`config.mk`:
```
export PLATFORM = asap7
export DESIGN_NAME = seq_divider_mc
export DESIGN_NICKNAME = d
export VERILOG_FILES = /design/src/rtl/div_pkg.sv /design/src/rtl/div_restore_step.sv /design/src/rtl/seq_divider_mc.sv
export SDC_FILE = /design/constraint.sdc
export NUM_CORES = 1
export LEC_CHECK = 0
export BUFFER_PORTS_ARGS = -buffer_cell BUFx2_ASAP7_75t_R
export CORE_MARGIN = 2.5
export CORE_UTILIZATION = 59
export CORNER = WC
export CTS_CLUSTER_DIAMETER = 10
export DETAILED_ROUTE_END_ITERATION = 6
export GPL_ROUTABILITY_DRIVEN = 0
export PLACE_DENSITY = 0.95
export SYNTH_ARGS = -nofsm -noshare
export SYNTH_HDL_FRONTEND = slang
export SYNTH_SLANG_ARGS = --single-unit
```
`constraint.sdc`:
```
# times in ps, capacitances in fF
create_clock -name clk -period 710 [get_ports clk]
set_clock_uncertainty 10 [all_clocks]
set_input_delay 142 -clock clk [delete_from_list [all_inputs] [get_ports clk]]
set_output_delay 142 -clock clk [all_outputs]
set_load 3 [all_outputs]
```
`src/rtl/div_pkg.sv`:
```
// Shared types and helpers for the multi-channel sequential divider.
package div_pkg;
  typedef enum logic [1:0] {IDLE, CALC, FIX} state_t;

  localparam int MAX_W = 64;

  // Iteration-counter width for a given operand width.
  function automatic int cnt_w(input int width);
    return $clog2(width + 1);
  endfunction

  // Two's-complement conditional negate; callers zero-extend in and truncate out.
  function automatic logic [MAX_W-1:0] cond_neg(input logic [MAX_W-1:0] x, input logic neg);
    return neg ? (~x + MAX_W'(1)) : x;
  endfunction
endpackage

```
`src/rtl/div_restore_step.sv`:
```
// One restoring-division iteration: shift {rem, quo} left, trial-subtract divisor.
module div_restore_step #(
  parameter int WIDTH = 16
) (
  input  logic [WIDTH:0]   rem,
  input  logic [WIDTH-1:0] quo,
  input  logic [WIDTH-1:0] dvs,
  output logic [WIDTH:0]   rem_nxt,
  output logic [WIDTH-1:0] quo_nxt
);
  logic [WIDTH+1:0] sh, diff;
  logic             neg;

  assign sh      = {rem, quo[WIDTH-1]};
  assign diff    = sh - {2'b00, dvs};
  assign neg     = diff[WIDTH+1];
  assign rem_nxt = neg ? sh[WIDTH:0] : diff[WIDTH:0];
  assign quo_nxt = {quo[WIDTH-2:0], ~neg};
endmodule

```
`src/rtl/seq_divider_mc.sv`:
```
// Multi-channel restoring divider, one quotient bit per clock, signed/unsigned,
// with divide-by-zero and MIN/-1 overflow reporting.
module seq_divider_mc
  import div_pkg::*;
#(
  parameter int WIDTH    = 16,
  parameter int CHANNELS = 2,
  parameter int SEL_W    = (CHANNELS > 1) ? $clog2(CHANNELS) : 1
) (
  input  logic                      clk,
  input  logic                      reset,
  input  logic                      start,
  input  logic                      signed_mode,
  input  logic [SEL_W-1:0]          sel,
  input  logic [CHANNELS*WIDTH-1:0] dividend_bus,
  input  logic [CHANNELS*WIDTH-1:0] divisor_bus,
  output logic [WIDTH-1:0]          quotient,
  output logic [WIDTH-1:0]          remainder,
  output logic                      busy,
  output logic                      done,
  output logic                      div_by_zero,
  output logic                      overflow
);
  localparam int              CW  = cnt_w(WIDTH);
  localparam logic [WIDTH-1:0] MIN = {1'b1, {(WIDTH-1){1'b0}}};

  state_t           state;
  logic [CW-1:0]    cnt;
  logic [WIDTH:0]   rem_r, rem_n;
  logic [WIDTH-1:0] quo_r, quo_n, dvs_r;
  logic             neg_q, neg_r, dbz_r, ovf_r;

  int               ch;
  logic [WIDTH-1:0] dvd_sel, dvs_sel, dvd_mag, dvs_mag, q_fix, r_fix;
  logic             dvd_neg, dvs_neg, dvs_zero;

  always_comb begin
    ch       = (int'(sel) < CHANNELS) ? int'(sel) : 0;
    dvd_sel  = dividend_bus[ch*WIDTH +: WIDTH];
    dvs_sel  = divisor_bus[ch*WIDTH +: WIDTH];
    dvd_neg  = signed_mode & dvd_sel[WIDTH-1];
    dvs_neg  = signed_mode & dvs_sel[WIDTH-1];
    dvs_zero = (dvs_sel == '0);
    dvd_mag  = WIDTH'(cond_neg(MAX_W'(dvd_sel), dvd_neg));
    dvs_mag  = WIDTH'(cond_neg(MAX_W'(dvs_sel), dvs_neg));
    // MIN/-1 needs no special casing: the 0x8..0 magnitude wraps back to MIN.
    q_fix    = WIDTH'(cond_neg(MAX_W'(quo_r), neg_q));
    r_fix    = WIDTH'(cond_neg(MAX_W'(rem_r[WIDTH-1:0]), neg_r));
  end

  div_restore_step #(.WIDTH(WIDTH)) u_step (
    .rem     (rem_r),
    .quo     (quo_r),
    .dvs     (dvs_r),
    .rem_nxt (rem_n),
    .quo_nxt (quo_n)
  );

  always_ff @(posedge clk) begin
    if (reset) begin
      state       <= IDLE;
      cnt         <= '0;
      rem_r       <= '0;
      quo_r       <= '0;
      dvs_r       <= '0;
      neg_q       <= 1'b0;
      neg_r       <= 1'b0;
      dbz_r       <= 1'b0;
      ovf_r       <= 1'b0;
      quotient    <= '0;
      remainder   <= '0;
      busy        <= 1'b0;
      done        <= 1'b0;
      div_by_zero <= 1'b0;
      overflow    <= 1'b0;
    end else begin
      case (state)
        IDLE: if (start) begin
          // On divide-by-zero the raw dividend rides in quo_r to become the remainder.
          quo_r       <= dvs_zero ? dvd_sel : dvd_mag;
          dvs_r       <= dvs_mag;
          rem_r       <= '0;
          cnt         <= '0;
          neg_q       <= dvd_neg ^ dvs_neg;
          neg_r       <= dvd_neg;
          dbz_r       <= dvs_zero;
          ovf_r       <= signed_mode && (dvd_sel == MIN) && (&dvs_sel);
          done        <= 1'b0;
          div_by_zero <= 1'b0;
          overflow    <= 1'b0;
          busy        <= 1'b1;
          state       <= dvs_zero ? FIX : CALC;
        end
        CALC: begin
          rem_r <= rem_n;
          quo_r <= quo_n;
          cnt   <= cnt + CW'(1);
          if (cnt == CW'(WIDTH - 1)) state <= FIX;
        end
        FIX: begin
          quotient    <= dbz_r ? '1 : q_fix;
          remainder   <= dbz_r ? quo_r : r_fix;
          div_by_zero <= dbz_r;
          overflow    <= ovf_r;
          done        <= 1'b1;
          busy        <= 1'b0;
          state       <= IDLE;
        end
        default: state <= IDLE;
      endcase
    end
  end
endmodule

```
==> results.md, run 1 <==
- The flow ran to the end, and the final reports show no timing, DRC or antenna violations.
- The flip-flop cell with the highest count after synthesis is DFFHQNx1_ASAP7_75t_R.
- The proportion of power drawn by flip-flops and latches is 39.9%.
- The capturing element type of the critical path is a flop.
- For this block, the routed nets add up to 2.267 mm of wire.
- The antenna diode count is 0.
- After clock tree synthesis, the repair step resized 0 gates.
- The post-synthesis net count is 921.
- The internal portion of the total power is 0.0002496 W.
- Of the available clock period, the critical path in the final layout requires 94.34%.
- For this configuration, the core starts out at a cell density of 60.89%.
- The worst supply voltage drop on vdd is 1264 uV.
- The number of iterations in the first detailed-routing pass is 4.
- For this design the static power due to leakage is 1495 nW.
- Summing all placed instances gives a cell area of 111.0 um^2.
- The DRC violation count after routing is 0.
- STA puts the critical path data required time at 795 ps.
- The cell sitting at the root of the clock tree is a BUFx4_ASAP7_75t_R.
- The achievable frequency is 1493 MHz.
- From synthesis to final layout, the design area changed by 9.189%.
- Net switching is 30.57% of the power.
- The total CTS buffers is 9.
- The detailed router's first-iteration violation count is 250.
- The tree built by TritonCTS fans out to 96 sinks.
- The number of slew-limit violations in the final report is 0.
- The reg-to-reg setup timing slack is 40 ps.
- The tightest hold path in the finished design has a slack of 74.79 ps.
- The cell count after synthesis is 851.
- The average wire per standard cell is 2.238 um.
- The number of rows created at floorplan is 48.
- The largest buffer count on any clock path is 2.
- The maximum fanout along the worst path is 14.
- The power density over the cells is 3172 nW/um^2.
- The floorplan step defined a core boundary enclosing 171.5 um^2.
- The count of endpoints failing hold in the final timing report came to 0.
- Max-cap violations in this run came to 0.
- The share of layout cells above drive strength 1 is 45.26%.
- The cell area that synthesis handed to floorplanning was 104.4 um^2.
- The die outline area is 335.0 um^2.
- The overall global routing resource usage is 7.860%.
- After clock tree synthesis, the clock-pin slew on the worst setup and hold paths is 46 ps.
- STA classifies the critical path startpoint as a flop.
- The global-route wire length before repair is 3.543 mm.
- In this run the worst setup path begins at dvs_r[0]$_SDFFE_PP0P_.
- The kind of critical path is reg -> reg.
- The tightest slew margin relative to the limit is 17.14%.
- Entering global routing, the biggest net connects 29 pins.
- Summing over every cut layer, the via total after detailed routing is 7810.
- Along the worst hold path, the cell count comes to 1.
- The Yosys warning count is 1.
- The TritonCTS clock tree is built.
- The worst register-to-register path ends at rem_r[10]$_SDFFE_PP0P_.
- Combinational cells account for 32.7% of the total power.
- The H-tree was split into 3 levels.
- The critical path data arrival time is 755 ps.
- The final setup TNS is 0 ps.
- Hold repair after CTS inserted 0 buffers.
- The number of buffers inserted to repair setup after CTS is 0.
- The part of the power in the clock network is 27.4%.
- The finished cells cover 114.0 um^2.
- The via count of the first global-routing pass is 7120.
- The die width is 18.30 um.
- The average via count per standard cell is 7.710.
- The final count of negative-setup-slack endpoints is 0.
- Summing the sequential cell areas from Yosys gives 26.81% of the chip area.
- The remaining global-route overflow is 0.
- The average instance in the mapped netlist occupies 0.1227 um^2.
- The start of the worst register-to-register path is dvs_r[0]$_SDFFE_PP0P_.
- The clock insertion delay at the later pin of the skew report is 99 ps.
- The final period demand of the worst path is 669.8 ps.
- The die is 18.30 um tall.
- The transition time at the pin with the least slew margin is 265.2 ps.
- The endpoint of the most critical setup path is rem_r[10]$_SDFFE_PP0P_.
- 105 I/O pins were placed.
- The depth of the worst register-to-register path is 12.
- The switching power of the nets is 0.0001105 W.
- The HPWL reported at the end of detailed placement is 1.775 mm.
- The tightest min-delay check is of the reg -> reg type.
- The fraction of synthesis flops using an asynchronous set or reset pin is 0%.
- The net count of the finished layout is 982.
- The synthesized design contains 96 register bits.
- The number of buffers inserted by port buffering is 104.
- Counting distinct cell types in the post-synthesis netlist gives 40.
- The remaining number of nets flagged by the antenna check after routing is 0.
- Setup repair after global routing left no endpoint under its margin.
==> placed cells by master, fill, tap and decap left out, types with 8 or more instances in the layout <==
cell,synthesis,final
AND2x2_ASAP7_75t_R,60,60
AND3x1_ASAP7_75t_R,34,34
AND4x1_ASAP7_75t_R,12,12
AO21x1_ASAP7_75t_R,66,66
AO221x1_ASAP7_75t_R,16,16
AO32x1_ASAP7_75t_R,17,17
AOI211x1_ASAP7_75t_R,15,15
AOI21x1_ASAP7_75t_R,9,9
BUFx2_ASAP7_75t_R,81,129
BUFx4_ASAP7_75t_R,0,9
DFFHQNx1_ASAP7_75t_R,96,95
INVx1_ASAP7_75t_R,83,83
MAJx2_ASAP7_75t_R,8,8
NAND2x1_ASAP7_75t_R,34,34
NOR2x1_ASAP7_75t_R,17,17
OA211x2_ASAP7_75t_R,37,37
OA21x2_ASAP7_75t_R,33,33
OA22x2_ASAP7_75t_R,8,8
OAI21x1_ASAP7_75t_R,24,24
OAI22x1_ASAP7_75t_R,10,10
OR2x2_ASAP7_75t_R,24,24
OR3x1_ASAP7_75t_R,42,42
XNOR2x1_ASAP7_75t_R,10,10
XNOR2x2_ASAP7_75t_R,66,66
==> state kept, by name (all words and copies together), names as in the netlist <==
name / cells
ovf_r: 1
done: 1
busy: 1
overflow: 1
div_by_zero: 1
cnt: 5
quo_r: 16
rem_r: 17
state: 2
remainder: 16
neg_q: 1
quotient: 16
dbz_r: 1
dvs_r: 16
neg_r: 1
==> worst max-delay path, stage by stage (launching register included) <==
cell and delay [ps]:
DFFHQNx1_ASAP7_75t_R 98, INVx1_ASAP7_75t_R 34, AND2x2_ASAP7_75t_R 41, FAx1_ASAP7_75t_R 48
MAJx2_ASAP7_75t_R 54, AND4x1_ASAP7_75t_R 53, OA21x2_ASAP7_75t_R 41, OR5x1_ASAP7_75t_R 37
AND3x1_ASAP7_75t_R 66, NOR2x2_ASAP7_75t_R 32, BUFx3_ASAP7_75t_R 54, OR3x1_ASAP7_75t_R 50
AO32x1_ASAP7_75t_R 45
==> power groups by stage <==
stage / sequential [W] / combinational (W) / clock (W)
floorplan: 0.000145 / 0.000107 / 0
global placement: 0.000149 / 0.000115 / 0
detailed placement: 0.000149 / 0.000116 / 0
CTS: 0.000144 / 0.000117 / 0.0000988
global route: 0.000145 / 0.000123 / 0.000102
finish: 0.000144 / 0.000118 / 0.0000992
==> Yosys cell counts, drive strengths merged (2+ instances only) <==
library cell,number,area [um^2]
AOI21,9,1.050
OAI22,10,1.458
OR4,4,0.4082
OA211,37,4.316
OA21,33,3.368
AND2,61,5.395
OA22,8,1.166
AO31,2,0.4666
OA222,7,1.225
XOR2,6,0.9623
AO21,67,5.876
NOR2,23,2.362
OR2,24,2.100
AND4,12,1.225
AND3,34,2.974
OR5,6,0.6998
INV,84,3.689
AO22,5,0.6561
AOI211,15,2.624
OR3,42,3.674
DFFHQN,96,27.99
OAI21,24,2.799
NAND2,34,2.974
MAJ,8,1.050
BUF,86,6.401
XNOR2,76,12.33
AO221,16,2.333
AO32,17,1.983
==> per-layer routing <==
layer,vias up,share of wire [%],routed length [um],GRT usage (%)
M7,-,0,0,0
M6,0,0,0,0
M5,0,1.8,41,1.431
M4,41,16,360,3.905
M3,594,47,1073,15.65
M2,4125,35,791,17.13
M1,3050,-,-,-
==> cell families after synthesis <==
family / count (synthesis) / share of synthesized area, %
compound gates: 253 / 28.59
xor+xnor: 82 / 12.74
fa+ha+maj: 9 / 1.201
buf+inv: 170 / 9.663
flops: 96 / 26.81
simple gates: 241 / 21.00
==> metrics by stage <==
step / utilization (%) / worst slack [ps] / instances / power, W
after floorplan: - / 30.60 / 851 / 0.0002522
after global placement: 64.74 / 18.92 / 997 / 0.0002640
after detailed placement: 64.74 / 14.03 / 997 / 0.0002659
after CTS: 66.49 / 48.70 / 1013 / 0.0003601
after global routing: 66.49 / 26.32 / 1013 / 0.0003697
final: 66.49 / 40.20 / 1013 / 0.0003616
==> cell type report <==
type | count | area, um^2
Tap cell | 96 | 2.799
Multi-Input combinational cell | 585 | 66.32
Timing Repair Buffer | 136 | 10.19
Inverter | 84 | 3.689
Sequential cell | 96 | 28.01
Fill cell | 797 | 57.46
Clock buffer | 13 | 2.202
Clock inverter | 3 | 0.7873
==> how the worst min path moves through the flow <==
stage                               start                         end  slack [ps]
2_1_floorplan  remainder[10]$_SDFFE_PP0P_  remainder[10]$_SDFFE_PP0P_          72
3_3_place_gp   remainder[11]$_SDFFE_PP0P_  remainder[11]$_SDFFE_PP0P_          75
3_5_place_dp    remainder[4]$_SDFFE_PP0P_   remainder[4]$_SDFFE_PP0P_          75
4_1_cts         remainder[4]$_SDFFE_PP0P_   remainder[4]$_SDFFE_PP0P_          76
5_1_grt                             start           done$_SDFFE_PP0P_          78
6_report        remainder[4]$_SDFFE_PP0P_   remainder[4]$_SDFFE_PP0P_          75
Note: power is estimated with default switching activity, not from simulation.
==> inputs of run 2 (changes only) <==
--- a/config.mk
+++ b/config.mk
@@ -7,7 +7,7 @@
 export LEC_CHECK = 0
 export BUFFER_PORTS_ARGS = -buffer_cell BUFx2_ASAP7_75t_R
 export CORE_MARGIN = 2.5
-export CORE_UTILIZATION = 59
+export CORE_UTILIZATION = 60
 export CORNER = WC
 export CTS_CLUSTER_DIAMETER = 10
 export DETAILED_ROUTE_END_ITERATION = 6
@@ -15,4 +15,6 @@
 export PLACE_DENSITY = 0.95
 export SYNTH_ARGS = -nofsm -noshare
 export SYNTH_HDL_FRONTEND = slang
+export SYNTH_HIERARCHICAL = 1
+export SYNTH_MINIMUM_KEEP_SIZE = 0
 export SYNTH_SLANG_ARGS = --single-unit
==> results.md, run 2 <==
- The flow ran to the end, and the final reports show no timing, DRC or antenna violations.
- The flip-flop cell with the highest count after synthesis is DFFHQNx1_ASAP7_75t_R.
- The M3 global-route usage is 16.36% (+0.71 points).
- The number of slew-limit violations in the final report is 0 (unchanged).
- The worst-path cell with the longest stage delay is DFFHQNx1_ASAP7_75t_R.
- The remaining number of nets flagged by the antenna check after routing is 0 (unchanged).
- The worst stage delay on the critical path is 91 ps (-7 ps).
- Compared with the post-synthesis result, the final layout area differs by 6.279%.
- The global-route wire length before repair is 3.983 mm (+12%).
- The number of cells on the worst hold path is 2 (+1).
- The root buffer selected by CTS is BUFx4_ASAP7_75t_R.
- The number of buffers inserted by port buffering was 104 (unchanged).
- The netlist area before placement is 116.1 um^2 (+11%).
- The worst-case setup slack after placement is 40.00 ps (+25.97 ps).
- The die width was 18.91 um (+3.3%).
- The static leakage power is 1587 nW (+6.2%).
- The required time of the worst setup path is 793 ps (-2 ps).
- Setup repair after global routing left no endpoint under its margin.
- The total wire length after detailed routing is 2.549 mm (+12%).
- The tightest slew margin relative to the limit is 14.76% (-2.4 points).
- The Yosys warning count is 33 (+32).
- The final period demand of the worst path is 684.2 ps (+14.44 ps).
- The number of resized instances in the post-cts repair step came to 0 (unchanged).
- The unique cell type count in the Yosys netlist came to 43 (+7.5%).
- The reg-to-reg setup timing slack is 26 ps (-14 ps).
- The antenna diode count is 0 (unchanged).
- The post-synthesis net count is 1070 (+16%).
- The cell area after layout is 123.4 um^2 (+8.2%).
- The maximum fanout along the worst path is 16 (+2).
- The most instantiated library cell after synthesis is INVx1_ASAP7_75t_R.
- The detailed router's first-iteration violation count was 272 (+8.8%).
- The total cell area at the placement stage came to 120.7 um^2 (+8.7%).
- The number of rows created at floorplan is 50 (+4.2%).
- The number of placed instances, taps included is 1134 (+14%).
- The total CTS buffers came to 9 (unchanged).
- The M2 usage was 18.30% (+1.2 points).
- The most common cell after layout, fill and taps aside is INVx1_ASAP7_75t_R.
- The remaining global-route overflow is 0 (unchanged).
- The average via count per standard cell came to 7.872 (+2.1%).
- The number of standard cells in the final layout excluding fillers is 1150 (+14%).
- The start of the worst register-to-register path is rem_r[0]$_SDFFE_PP0P_.
- The overall power was 0.0005913 W (+64%).
- The signal on the critical path passes through INVx1 -> INVx1 -> FAx1 -> MAJx2 -> OA211x2 -> AO21x1 -> AO21x1 -> XNOR2x2 -> BUFx6f -> AND2x2 -> AO21x1 -> AO32x1 -> AND2x2.
- In the synthesized netlist, the cells that appear most often are INVx1_ASAP7_75t_R, DFFHQNx1_ASAP7_75t_R, AO21x1_ASAP7_75t_R.
- The average wire per standard cell is 2.217 um (-0.96%).
- The core region area is 186.6 um^2 (+8.8%).
- The via count of the first global-routing pass was 8087 (+14%).
- The launch point of the critical path is rem_r[0]$_SDFFE_PP0P_.
- The cell count after synthesis came to 1000 (+18%).
- The power density over the cells is 4792 nW/um^2 (+51%).
- The worst-case setup margin in the final layout was 25.76 ps (-14.44 ps).
- The fraction of synthesis flops using an asynchronous set or reset pin is 0% (unchanged).
- The share of the yosys chip area belonging to registers is 24.11% (-2.7 points).
- The die outline area was 357.6 um^2 (+6.8%).
- The worst supply voltage drop on vdd is 2264 uV (+79%).
- The HPWL reported at the end of detailed placement is 2.035 mm (+15%).
- The number of filler instances in the final layout is 862 (+8.2%).
- The depth of the worst register-to-register path is 13 (+1).
- The max-cap violation count is 0 (unchanged).
- The post-synthesis average cell area came to 0.1161 um^2 (-5.4%).
- The clock-pin slew of the registers on the worst-case setup and hold paths was 44 ps (-2 ps).
- The total I/O pin count is 105 (unchanged).
- The global routing stage identified its most utilized layer as M2.
- The count of endpoints failing hold in the final timing report is 0 (unchanged).
- The number of clock sinks is 96 (unchanged).
- STA classifies the critical path startpoint as a flop.
- The DRC violation count after routing is 0 (unchanged).
- The critical path data arrival time came to 767 ps (+13 ps).
- The achievable frequency is 1461 MHz (-2.1%).
- TritonCTS built the clock tree.
- The height of the die is 18.91 um (+3.3%).
- The share of layout cells above drive strength 1 was 40.19% (-5.1 points).
- The endpoint identified for the worst register-to-register timing path is rem_r[13]$_SDFFE_PP0P_.
- The initial standard-cell utilization of the core is 62.21% (+1.3 points).
- The tightest min-delay check is of the in -> reg type.
- The path with the worst hold slack has its endpoint at dvs_r[8]$_SDFFE_PP0P_.
- The kind of critical path is reg -> reg.
- The fraction of synthesized cell area taken by the top area cell type came to 24.11% (-2.7 points).
- The number of nets in the layout is 1116 (+14%).
- The hold path startpoint is reset.
- The capturing element type of the critical path is a flop.
- The largest buffer count on any clock path is 2 (unchanged).
- The library cells used most frequently in the layout, excluding fill and tap cells, are INVx1_ASAP7_75t_R, BUFx2_ASAP7_75t_R, DFFHQNx1_ASAP7_75t_R.
- The pin count of the biggest net entering global routing is 36 (+24%).
- By area the synthesized netlist is led by DFFHQNx1_ASAP7_75t_R, XNOR2x2_ASAP7_75t_R, AO21x1_ASAP7_75t_R, AND2x2_ASAP7_75t_R, BUFx2_ASAP7_75t_R.
- The register bank with the most flops is rem_r.
- The clock insertion delay at the later pin of the skew report is 98 ps (about the same).
- The most prevalent standard cell on the critical path is AO21x1_ASAP7_75t_R.
- The final count of negative-setup-slack endpoints is 0 (unchanged).
- The transition time at the pin with the least slew margin is 272.8 ps (+7.623 ps).
- The overall global routing resource usage is 8.249% (+0.39 points).
- The M4 usage in global routing is 3.459% (-0.45 points).
- The flip-flop count of the largest register, all copies and words added came to 17 (unchanged).
- The number of synthesized register bits is 96 (unchanged).
- The CTS H-tree depth is 3 (unchanged).
- The cell taking the most area after synthesis is DFFHQNx1_ASAP7_75t_R.
- The final setup TNS came to 0 ps (unchanged).
- The number of iterations in the first detailed-routing pass is 4 (unchanged).
- The total via count in the routed design came to 9053 (+16%).
- The portion of the clock cycle consumed by the worst path in the final layout is 96.37% (+2.0 points).
run 2: cell types whose count changed after synthesis, moves of 11 or more:
| cell | previous run | this run |
|---|---|---|
| AO21x1_ASAP7_75t_R | 66 | 95 |
| NAND3x1_ASAP7_75t_R | 0 | 17 |
| AO32x1_ASAP7_75t_R | 17 | 51 |
| NAND2x1_ASAP7_75t_R | 34 | 15 |
| NOR2x1_ASAP7_75t_R | 17 | 33 |
| OAI21x1_ASAP7_75t_R | 24 | 11 |
| OR2x2_ASAP7_75t_R | 24 | 35 |
| BUFx2_ASAP7_75t_R | 81 | 93 |
| AND2x2_ASAP7_75t_R | 60 | 84 |
| INVx1_ASAP7_75t_R | 83 | 142 |
run 2: cells by family (layout without fill, tap and decap cells):
group,after synthesis,in the layout,synth area share (%)
AO/OA/AOI/OAI,284,284,28.38
XOR/XNOR,72,72,9.996
adder cells (fa/ha/maj),7,7,0.8539
buffers and inverters,249,299,12.77
flip-flops,96,96,24.11
AND/OR/NAND/NOR,292,292,23.89
run 2: layer usage:
| metal | part of all wire [%] | wire (um) |
|---|---|---|
| M2 | 36 | 906 |
| M3 | 48 | 1217 |
| M4 | 14 | 366 |
| M5 | 2.3 | 59 |
| M6 | 0 | 0 |
| M7 | 0 | 0 |
run 2: worst max-delay path: cells and delay by family (launching register included):
kind	cells	cell delay [ps]
buffers and inverters	3	121
AND/OR/NAND/NOR	2	60
AO/OA/AOI/OAI	5	194
adder cells (fa/ha/maj)	2	112
XOR/XNOR	1	89
flip-flops	1	91
run 2: layout make-up:
type,count,area [um^2],area share (%)
Multi-Input combinational cell,655,73.28,59.39
Clock inverter,1,0.1021,0.08271
Timing Repair Buffer,140,10.34,8.378
Tap cell,100,2.916,2.363
Sequential cell,96,27.99,22.69
Clock buffer,14,2.420,1.961
Inverter,144,6.342,5.140
run 2: how the worst max path moves through the flow:
stage                                  end  slack, ps
floorplan            rem_r[3]$_SDFFE_PP0P_         46
global placement    quo_r[10]$_SDFFE_PP0P_         52
detailed placement   rem_r[6]$_SDFFE_PP0P_         40
CTS                 rem_r[11]$_SDFFE_PP0P_         23
global route        rem_r[11]$_SDFFE_PP0P_          4
finish              rem_r[13]$_SDFFE_PP0P_         26
run 2: repair_timing:
item,CTS,global route
hold buffers,0,0
endpoints found under the setup margin,0,1
setup buffers,0,1
run 2: power by group:
| part | switching, W | leakage, nW | internal (W) |
|---|---|---|---|
| Sequential | 0.0000111 | 250 | 0.000142 |
| Clock | 0.0000432 | 49.2 | 0.0000548 |
| Combinational | 0.000148 | 1290 | 0.000192 |
| Total | 0.000202 | 1590 | 0.000388 |
run 2: per-stage QoR:
step / hold slack, ps / util (%)
after floorplan: 72.47 / -
after global placement: 75.22 / 64.69
after detailed placement: 75.84 / 64.69
after CTS: 69.02 / 66.04
after global routing: 68.13 / 66.12
final: 73.22 / 66.12
